[src/rtl/init_sequencer.sv]
// init_sequencer: boot-time register writer and owner of the peripheral bus.
// Walks an (address, data) table through a valid/ready bus. Each word is
// retried on an error response or a timeout. Once the whole table is written,
// the bus becomes a transparent pass-through for the CPU-side port.
module init_sequencer #(
  parameter int NUM_WORDS = 8,
  parameter int ADDR_W    = 8,
  parameter int DATA_W    = 32,
  parameter int TIMEOUT   = 255,
  parameter int MAX_RETRY = 3
) (
  input  logic              clk,
  input  logic              rst,
  input  logic              start,
  output logic [7:0]        tbl_idx,
  input  logic [ADDR_W-1:0] tbl_addr,
  input  logic [DATA_W-1:0] tbl_data,
  output logic              bus_valid,
  output logic [ADDR_W-1:0] bus_addr,
  output logic [DATA_W-1:0] bus_wdata,
  input  logic              bus_ready,
  input  logic              bus_err,
  input  logic              cpu_valid,
  input  logic [ADDR_W-1:0] cpu_addr,
  input  logic [DATA_W-1:0] cpu_wdata,
  output logic              cpu_ready,
  output logic              cpu_err,
  output logic              initialized,
  output logic              not_initialized,
  output logic              init_error,
  output logic              busy
);

  localparam int TO_W = $clog2(TIMEOUT + 1);
  localparam int RC_W = $clog2(MAX_RETRY + 1);
  localparam logic [7:0]      LAST_IDX = 8'(NUM_WORDS - 1);
  localparam logic [TO_W-1:0] TO_LIMIT = TO_W'(TIMEOUT);
  localparam logic [RC_W-1:0] RC_LIMIT = RC_W'(MAX_RETRY);

  typedef enum logic [2:0] {
    IDLE,
    LOAD,
    WRITE,
    RETRY,
    DONE,
    FAIL
  } state_t;

  state_t              state_reg;
  logic [7:0]          idx_reg;
  logic [ADDR_W-1:0]   addr_reg;
  logic [DATA_W-1:0]   data_reg;
  logic [TO_W-1:0]     to_cnt_reg;
  logic [RC_W-1:0]     rc_reg;
  logic                pend_reg;
  logic                valid_reg;
  logic                init_reg;
  logic                ierr_reg;
  logic                busy_reg;

  logic [TO_W-1:0]     to_inc;
  logic [RC_W-1:0]     rc_inc;
  logic                start_req;
  logic                accepted;
  logic                rejected;
  logic                expired;

  // Handshake outcome decode for the word currently being written.
  always_comb begin
    to_inc    = to_cnt_reg + 1'b1;
    rc_inc    = rc_reg + 1'b1;
    // A start pulse counts in the same cycle it arrives, so a restart does
    // not have to wait an extra cycle for the pending flag.
    start_req = pend_reg | start;
    accepted  = bus_ready & ~bus_err;
    rejected  = bus_ready & bus_err;
    // This is the TIMEOUT-th cycle without ready. Valid has then been high
    // for exactly TIMEOUT cycles.
    expired   = ~bus_ready & (to_inc == TO_LIMIT);
  end

  // Sequencer FSM. Status outputs are registered together with the state.
  always_ff @(posedge clk or posedge rst) begin
    if (rst) begin
      state_reg  <= IDLE;
      idx_reg    <= '0;
      addr_reg   <= '0;
      data_reg   <= '0;
      to_cnt_reg <= '0;
      rc_reg     <= '0;
      pend_reg   <= 1'b0;
      valid_reg  <= 1'b0;
      init_reg   <= 1'b0;
      ierr_reg   <= 1'b0;
      busy_reg   <= 1'b0;
    end else begin
      // Remember restart requests from any state. A consuming state below
      // overrides this assignment.
      if (start) begin
        pend_reg <= 1'b1;
      end
      case (state_reg)
        IDLE: begin
          state_reg <= LOAD;
          idx_reg   <= '0;
          pend_reg  <= 1'b0;
          busy_reg  <= 1'b1;
        end
        LOAD: begin
          addr_reg   <= tbl_addr;
          data_reg   <= tbl_data;
          to_cnt_reg <= '0;
          valid_reg  <= 1'b1;
          state_reg  <= WRITE;
        end
        WRITE: begin
          if (accepted) begin
            rc_reg    <= '0;
            valid_reg <= 1'b0;
            if (idx_reg == LAST_IDX) begin
              state_reg <= DONE;
              busy_reg  <= 1'b0;
              init_reg  <= 1'b1;
            end else begin
              idx_reg   <= idx_reg + 8'd1;
              state_reg <= LOAD;
            end
          end else if (rejected || expired) begin
            rc_reg    <= rc_inc;
            valid_reg <= 1'b0;
            if (rc_inc == RC_LIMIT) begin
              state_reg <= FAIL;
              busy_reg  <= 1'b0;
              ierr_reg  <= 1'b1;
            end else begin
              state_reg <= RETRY;
            end
          end else if (!bus_ready) begin
            to_cnt_reg <= to_inc;
          end
        end
        RETRY: begin
          to_cnt_reg <= '0;
          valid_reg  <= 1'b1;
          state_reg  <= WRITE;
        end
        DONE: begin
          // Restart only between CPU transactions, so an in-flight CPU
          // request is never cut off.
          if (start_req && !cpu_valid) begin
            pend_reg  <= 1'b0;
            idx_reg   <= '0;
            rc_reg    <= '0;
            init_reg  <= 1'b0;
            busy_reg  <= 1'b1;
            state_reg <= LOAD;
          end
        end
        FAIL: begin
          if (start_req) begin
            pend_reg  <= 1'b0;
            idx_reg   <= '0;
            rc_reg    <= '0;
            ierr_reg  <= 1'b0;
            busy_reg  <= 1'b1;
            state_reg <= LOAD;
          end
        end
        default: begin
          state_reg <= IDLE;
        end
      endcase
    end
  end

  // Bus ownership mux. The CPU drives the bus only once initialized.
  always_comb begin
    tbl_idx         = idx_reg;
    initialized     = init_reg;
    not_initialized = ~init_reg;
    init_error      = ierr_reg;
    busy            = busy_reg;
    bus_valid       = valid_reg;
    bus_addr        = addr_reg;
    bus_wdata       = data_reg;
    cpu_ready       = 1'b0;
    cpu_err         = 1'b0;
    if (init_reg) begin
      bus_valid = cpu_valid;
      bus_addr  = cpu_addr;
      bus_wdata = cpu_wdata;
      cpu_ready = bus_ready;
      cpu_err   = bus_err;
    end
  end

endmodule

[config.mk]
export PLATFORM = ihp-sg13g2
export DESIGN_NAME = init_sequencer
export DESIGN_NICKNAME = d
export VERILOG_FILES = /design/src/rtl/init_sequencer.sv
export SDC_FILE = /design/constraint.sdc
export NUM_CORES = 1
export LEC_CHECK = 0
export ABC_AREA = 0
export BUFFER_PORTS_ARGS = -buffer_cell sg13g2_buf_2
export CELL_PAD_IN_SITES_DETAIL_PLACEMENT = 1
export CELL_PAD_IN_SITES_GLOBAL_PLACEMENT = 1
export CORE_MARGIN = 20
export CORE_UTILIZATION = 40
export DETAILED_ROUTE_END_ITERATION = 10
export HOLD_SLACK_MARGIN = 0.06
export PLACE_DENSITY_LB_ADDON = 0.1
export REMOVE_ABC_BUFFERS = 1
export SYNTH_ARGS = -nofsm -noshare
export SYNTH_HDL_FRONTEND = slang
export SYNTH_SLANG_ARGS = --single-unit
[constraint.sdc]
create_clock -name clk -period 1.7 [get_ports clk]
set_clock_uncertainty 0.1 [all_clocks]
set_input_delay 0.085 -clock clk [delete_from_list [all_inputs] [get_ports clk]]
set_output_delay 0.085 -clock clk [all_outputs]
set_load 0.01 [all_outputs]
==> results.yml, run 1 <==
floorplanning:
  die_h_um: 165
  core-area_um2: 15000
  fp.dieArea_um2: 27200
  taps: 0
  io_pins: 141
  core.rowCount: 32
  start_util: 0.415
  die_x_um: 165
status:
  failed_checks: "fanout limit"
  status: "finished, violations left"
setup_path:
  cp.arrival_ns: 1.66
  required_ns: 1.81
  cp-end-kind: "flip-flop"
  critical_path_class: "reg2reg"
  critPathMaxFanout: 8
  critPathLaunchType: "flip-flop"
power_and_ir_drop:
  vdd_drop_max_v: 0.00860
  leakagePower_nw: 410
  power_mw: 6.44
  power.density_nw_per_um2: 730
sta:
  worst_pin_slew_ns: 0.272
  finalSetupViolations: 0
  timing.fmax_mhz: 647
  holdWs_ns: 0.200
  hold_viol: 0
  maxSlewHeadroom: 0.892
  setup_tns_ns: 0
  period_share: 0.910
  rsz0062_at_grt: "false"
  timing.final.ws_setup_ns: 0.154
  drv_fanout: 1
  period_minus_slack_ns: 1.55
  slew_viol_final: 0
global_route:
  antenna_found_initial: 0
  grt_usage: 0.0817
  grt_pass1_vias: 3411
  grt_max_degree: 17
  gr-total-overflow: 0
  grt_pass1_wl_um: 24500
place:
  dp_cells: 460
  gp_congestion: 0.490
  pre_cts_ws_ns: 0.380
  hpwl_um: 12000
  place.port_buffers: 140
detailed_routing:
  wl_um: 16300
  ant_nets: 0
  via_per_inst: 5.58
  drt_iter0_markers: 96
  routedWlPerCell_um: 30.3
  first_pass_iters: 4
  vias: 3003
  drc_errors: 0
cts:
  cts_max_level: 4
  clockBufferDepth: 2
  numClockSinks: 66
  root_buffer: "buf_4"
  path_clk_slew_ns: 0.03
  cts_tree: "done"
  cts_setup_buffers: 0
  numCtsBuffers: 17
  clk_latency_ns: 0.33
final_layout:
  layout_common_cells: "buf_2, mux2_1, dfrbpq_1"
  drive_gt1_frac: 0.325
  finalNonFillerCells: 538
  nets: 612
  n_antenna_cell: 0
  area_growth_pct: 41.6
  layout_commonest_cell: "buf_2"
  largest_register_ffs: 32
logic_synthesis:
  synthesis.area_um2: 6230
  ys_top_cells_by_area: "dfrbpq_1, mux2_1, o21ai_1, nor2_1, a21o_1"
  synth_top_area_share: 0.519
  ys_seq_area_frac: 0.519
  ys_ff_latch: 66
  synthCells: 303
  yosysWarnings: 1
  yosys.area.top_type: "dfrbpq_1"
  syn-mean-instance-area_um2: 20.6
  synth.distinct_cells: 34
job:
  cap_violations: 0
worst_hold_path:
  worstHoldPathType: "reg2reg"
[timing repair]
item / 4_1_cts / 5_1_grt
hold buffers: 47 / 0
endpoints found under the hold margin: 67 / 0
endpoints found under the setup margin: 0 / 1
gates resized for setup: 0 / 1
[synthesized netlist by cell type (all sizes together)]
master / number
nand2b: 9
o21ai: 28
a21o: 7
and3: 4
nor2: 17
nand2: 12
a21oi: 11
nand3b: 3
inv: 7
and4: 2
nor4: 1
dfrbpq: 66
a22oi: 2
and2: 5
nor2b: 8
nand4: 5
buf: 13
or2: 2
nand3: 8
xor2: 2
nor3: 7
xnor2: 1
mux2: 81
or4: 1
or3: 1
[worst paths after layout]
check	start	endpoint	slack, ns	depth (start not counted)
setup / recovery	to_cnt_reg[3]	rc_reg[1]	0.15	7
hold / removal	init_error	init_error	0.20	2
setup reg to reg	to_cnt_reg[3]	rc_reg[1]	0.15	7
max in group asynchronous	rst	data_reg[21]	0.65	5
min in group asynchronous	rst	data_reg[22]	0.37	3
hold reg to reg	init_error	init_error	0.20	2
[logic make-up (layout without fill, tap and decap cells)]
kind of cell / after synthesis / after routing / synth area share
simple gates: 85 / 85 / 0.131
mux: 81 / 81 / 0.236
flops: 66 / 66 / 0.519
compound gates: 48 / 48 / 0.0762
buf+inv: 20 / 255 / 0.0311
xor+xnor: 3 / 3 / 0.00698
[cell type report]
class                   instances  area, um^2
clock inverters                14        76.2
inverters                       7        38.1
multi-input cells             217        2810
repair buffers                217        2280
fillers                       944        6210
clock buffers                  17         392
flip-flops and latches         66        3230
[routing by layer]
metal	share of wire	routed length (um)	GRT usage	vias to the layer above
Metal5	0	0	0	-
Metal4	0.00018	3	0	0
Metal3	0.45	7320	0.128	2
Metal2	0.55	9000	0.207	1399
Metal1	-	-	-	1602
[critical path, cell delays in order (launching register included)]
cell and delay, ns:
dfrbpq_1 0.23, and4_1 0.17, nand4_1 0.11, buf_2 0.14, o21ai_1 0.09, dlygate4sd3_1 0.39
nand4_1 0.12, nand2b_1 0.06
[where the power goes]
group	switching [mW]	total (mW)	internal (mW)
Sequential	0.278	3.23	2.95
Clock	0.473	1.21	0.733
Combinational	0.864	2.00	1.14
[through the flow]
stage               utilization  area, um^2
CTS                       0.587        8820
global placement          0.505        7590
floorplan                     -        6080
global route              0.587        8830
detailed placement        0.505        7590
finish                    0.587        8830
Power figures use the tool's default switching activity.
==> run 2: changes to the inputs <==
REMOVE_ABC_BUFFERS = unset   (was 1)
SLEW_MARGIN = 10   (was unset)
==> run 2 against run 1 <==
The flow still finishes with violations (fanout limit). Critical path type is now reg2out. Clock power about the same. Hold slack better by 0.0077 ns. Global-route usage up 0.081 points. First-iteration DRC count down 13%. Combinational power about the same. Flip-flop and latch count unchanged. Power up 0.12%. Largest power group unchanged. Via count up 1.5%. Clock-buffer cell count unchanged. Setup slack better by 0.0097 ns. Sequential share of layout area up 0.098 points.
==> results.yml, run 2 (synthesized netlist as in run 1, its figures left out) <==
detailed_routing:
  via_per_inst: 5.68
  wl_metal3_um: 6980
  highest_layer: "Metal4"
  vias: 3048
  dr_wl_metal4_um: 60
  drt_iter0_markers: 84
  first_pass_iters: 4
  wl_um: 16600
  wl_metal2_um: 9560
  ant_nets: 0
  drc_errors: 0
  routedWlPerCell_um: 30.9
job:
  cap_violations: 0
setup_path:
  critical_path_class: "reg2out"
  cp-end-kind: "output pin"
  critPathMaxFanout: 8
  cp.arrival_ns: 1.35
  critPathLaunchType: "flip-flop"
  required_ns: 1.51
  reg2reg_depth: 5
  rrSetupSlack_ns: 0.27
place:
  gp_congestion: 0.479
  hpwl_um: 12200
  place.port_buffers: 140
  pre_cts_ws_ns: 0.299
final_layout:
  nets: 611
  layout_commonest_cell: "buf_2"
  area_growth_pct: 41.2
  largest_register_ffs: 32
  drive_gt1_frac: 0.324
  layout_common_cells: "buf_2, mux2_1, dfrbpq_1"
  n_antenna_cell: 0
cts:
  root_buffer: "buf_4"
  numClockSinks: 66
  clockBufferDepth: 2
  cts_tree: "done"
  cts_max_level: 4
  numCtsBuffers: 17
  clk_latency_ns: 0.33
  path_clk_slew_ns: 0.03
floorplanning:
  die_h_um: 165
  core-area_um2: 15000
  die_x_um: 165
  start_util: 0.415
  fp.dieArea_um2: 27200
  core.rowCount: 32
  taps: 0
  io_pins: 141
global_route:
  grt_max_degree: 17
  grt_usage: 0.0825
  gr-total-overflow: 0
  antenna_found_initial: 0
  grt_pass1_vias: 3292
  grt_pass1_wl_um: 24700
sta:
  hold_viol: 0
  worst_pin_slew_ns: 0.429
  rsz0062_at_grt: "false"
  timing.final.ws_setup_ns: 0.163
  drv_fanout: 1
  finalSetupViolations: 0
  holdWs_ns: 0.208
  slew_viol_final: 0
  timing.fmax_mhz: 651
  maxSlewHeadroom: 0.829
  period_minus_slack_ns: 1.54
  period_share: 0.904
  setup_tns_ns: 0
power_and_ir_drop:
  power.density_nw_per_um2: 733
  power_mw: 6.45
  leakagePower_nw: 412
  vdd_drop_max_v: 0.0122
worst_hold_path:
  worstHoldPathType: "in2reg"
  min_path_cells: 3
status:
  status: "finished, violations left"
  failed_checks: "fanout limit"
logic_synthesis:
  syn_nets: 389
run 2: cell types whose count changed in the layout (fill, tap and decap cells not counted), sizes merged:
| cell | before | now |
|---|---|---|
| buf | 187 | 186 |
run 2: per-layer routing:
metal,GRT usage,vias up
Metal1,-,1595
Metal2,0.221,1435
Metal3,0.120,18
Metal4,0,0
Metal5,0,-
run 2: cell type report:
| class | instances | area [um^2] |
|---|---|---|
| Clock buffer | 17 | 392 |
| Clock inverter | 14 | 76.2 |
| Fill cell | 944 | 6240 |
| Inverter | 7 | 38.1 |
| Multi-Input combinational cell | 217 | 2810 |
| Sequential cell | 66 | 3230 |
| Timing Repair Buffer | 216 | 2260 |
run 2: critical path, stage by stage (launching register included):
cell and delay (ns):
dfrbpq_1 0.32, buf_2 0.19, buf_1 0.20, mux2_1 0.21, buf_2 0.10
run 2: worst paths after layout:
path / startpoint / endpoint
worst max-delay path: initialized / bus_wdata[20]
worst min-delay path: tbl_data[4] / data_reg[4]
worst max register to register: to_cnt_reg[3] / init_error
worst min register to register: valid_reg / valid_reg
max in group asynchronous: rst / data_reg[28]
min in group asynchronous: rst / valid_reg
run 2: repair_timing:
action | 4_1_cts | 5_1_grt
endpoints found under the hold margin | 58 | 0
setup buffers | 0 | 0
hold buffers | 47 | 0
resized for setup | 0 | 0
run 2: through the flow:
stage / util / instances / area (um^2)
3_5_place_dp: 0.503 / 459 / 7570
3_3_place_gp: 0.503 / 459 / 7570
2_1_floorplan: - / 303 / 6230
4_1_cts: 0.585 / 537 / 8800
5_1_grt: 0.585 / 537 / 8800
6_report: 0.585 / 537 / 8800
run 2: power by group:
group | internal, mW | switching (mW)
clock | 0.733 | 0.474
combinational | 1.14 | 0.887
sequential | 2.95 | 0.264
==> run 3: changes to the inputs <==
ABC_AREA = 1   (was 0)
CORE_UTILIZATION = 38   (was 40)
PLACE_DENSITY = 0.85   (was unset)
PLACE_DENSITY_LB_ADDON = unset   (was 0.1)
==> run 3 against run 2 <==
The flow still finishes with violations (fanout limit). Synthesized cell count increased by 35%. Hold slack got worse by 0.068 ns. Highest routed layer unchanged. Critical path type is now reg2reg. Global-route usage increased by 0.46 points. Non-clock buffer count increased by 13. Critical endpoint is now to_cnt_reg[1]. Setup slack worse by 0.0068 ns. Fmax shrank 0.44%. Via count rose by 18%. Area after synthesis is 0.49% higher.
==> results.yml, run 3 <==
status:
  status: "finished, violations left"
  failed_checks: "fanout limit"
final_layout:
  n_antenna_cell: 0
  design_area_um2: 8940
  layout_commonest_cell: "buf_2"
  largest_register_ffs: 32
  nets: 728
  nFillCells: 1119
  area_growth_pct: 42.6
  finalNonFillerCells: 654
  layout_common_cells: "buf_2, inv_1, dfrbpq_1"
  drive_gt1_frac: 0.268
logic_synthesis:
  ys.flop_type: "dfrbpq_1"
  syn_nets: 496
  synth.distinct_cells: 21
  yosys.area.top_type: "dfrbpq_1"
  ys_top_cells_by_area: "dfrbpq_1, mux2_1, nand2_1, nor2_1, o21ai_1"
  synthesis.area_um2: 6270
  yosys.area_share.simple: 0.207
  yosysWarnings: 1
  synth_comb_area_leader: "simple AND/OR/NAND/NOR gates"
  synth_compound_area_frac: 0.115
  synthCells: 410
  yosysMostFrequentCell: "dfrbpq_1"
  ys_ff_latch: 66
  synth_top_area_share: 0.516
  ys_seq_area_frac: 0.516
  yosys-top-cells-count: "dfrbpq_1, nand2_1, nor2_1, inv_1, o21ai_1"
  synthMuxAreaShare: 0.0811
  synthXorXnorAreaFrac: 0.00927
  syn-mean-instance-area_um2: 15.3
sta:
  setup_tns_ns: 0
  maxSlewHeadroom: 0.896
  holdWs_ns: 0.140
  worst_pin_slew_ns: 0.260
  timing.fmax_mhz: 648
  finalSetupViolations: 0
  rsz0062_at_grt: "false"
  period_share: 0.908
  drv_fanout: 1
  period_minus_slack_ns: 1.54
  hold_viol: 0
  slew_viol_final: 0
place:
  dp_cells: 575
  placed_cell_area_um2: 7700
  hpwl_um: 13200
  gp_congestion: 0.593
  place.port_buffers: 140
setup_path:
  critPathMaxStageDelay_ns: 0.23
  required_ns: 1.81
  critPathLaunchType: "flip-flop"
  cp-endpoint: "to_cnt_reg[1]"
  cp-end-kind: "flip-flop"
  critical_path_class: "reg2reg"
  slowest_stage: "dfrbpq_1"
  crit_chain: "nand2_2 -> nor2_2 -> nand3_1 -> xnor2_1 -> nand2_2 -> nand3_1 -> nand2_2 -> buf_2 -> a21oi_1 -> nor2_1"
  critPathMaxFanout: 6
  crit_top_cell: "nand2_2"
  rrSetupSlack_ns: 0.16
  cp.arrival_ns: 1.65
  reg2reg_depth: 10
  critPathLaunch: "to_cnt_reg[0]"
  r2r-end: "to_cnt_reg[1]"
  cp_top_family: "simple AND/OR/NAND/NOR gates"
  r2r_start: "to_cnt_reg[0]"
  cp_num_buf_inv: 1
  crit_cells: 10
global_route:
  grt_usage: 0.0871
  grt_max_degree: 17
  grt_pass1_wl_um: 27600
  antenna_found_initial: 0
  gr-total-overflow: 0
  grt_pass1_vias: 3822
floorplanning:
  start_util: 0.392
  die_x_um: 168
  fp.dieArea_um2: 28400
  taps: 0
  die_h_um: 168
  core-area_um2: 16000
  core.rowCount: 33
  io_pins: 141
detailed_routing:
  first_pass_iters: 4
  routedWlPerCell_um: 27.8
  via_per_inst: 5.51
  drc_errors: 0
  ant_nets: 0
  vias: 3603
  wl_um: 18200
  drt_iter0_markers: 138
power_and_ir_drop:
  power_mw: 6.93
  power.density_nw_per_um2: 776
  leakagePower_nw: 432
  vdd_drop_max_v: 0.0156
cts:
  cts_tree: "done"
  clk_latency_ns: 0.34
  clockBufferDepth: 2
  numCtsBuffers: 17
  path_clk_slew_ns: 0.03
  root_buffer: "buf_4"
  numClockSinks: 66
  cts_max_level: 4
worst_hold_path:
  worstHoldPathType: "in2async"
job:
  cap_violations: 0
[run 3: layout make-up]
type                       count  area [um^2]  share of cell area
sequential                    66         3230               0.362
clock inverter                14         76.2             0.00853
clock buffer                  17          392              0.0439
timing repair buffer         229         2340               0.261
inverter                      57          318              0.0355
multi-input combinational    271         2580               0.289
[run 3: how the worst min path moves through the flow]
stage	startpoint	endpoint	slack (ns)	cells after the start
after floorplan	tbl_addr[7]	addr_reg[7]	0.1	2
after global placement	tbl_data[16]	data_reg[16]	0.16	3
after detailed placement	tbl_data[13]	data_reg[13]	0.17	3
after CTS	rst	data_reg[4]	0.13	3
after global routing	rst	data_reg[4]	0.13	3
final	rst	data_reg[4]	0.14	3
[run 3: cells by family (layout without fill, tap and decap cells)]
family	count (synthesis)	in the layout
and+or+nand+nor	160	160
AOI/OAI and AO/OA	79	79
buffers and inverters	73	317
DFF	66	66
muxes	28	28
xor gates and xnor gates	4	4
[run 3: what timing repair did]
item                                    4_1_cts  5_1_grt
hold endpoints to repair                     49        0
gates resized for setup                       0        1
setup buffers                                 0        2
hold buffers                                 46        0
endpoints found under the setup margin        0        4
[run 3: worst register-to-register path: stages, from the launching register on]
cell and delay [ns]:
dfrbpq_1 0.23, nand2_2 0.10, nor2_2 0.12, nand3_1 0.17
xnor2_1 0.16, nand2_2 0.06, nand3_1 0.11, nand2_2 0.10
buf_2 0.13, a21oi_1 0.07, nor2_1 0.06
[run 3: power breakdown]
group | internal [mW] | switching, mW
sequential | 2.98 | 0.196
clock | 0.733 | 0.466
combinational | 1.12 | 1.44
total | 4.83 | 2.10
[run 3: per-layer routing]
metal,routed length (um),global-route usage
Metal4,403,0.00129
Metal3,7340,0.123
Metal2,10400,0.239
Metal5,0,0
[run 3: through the flow]
stage               setup slack, ns   util
floorplan                     0.153      -
detailed placement            0.138  0.482
CTS                          0.0737  0.558
global route                 0.0298  0.559
finish                        0.156  0.559
global placement              0.239  0.482
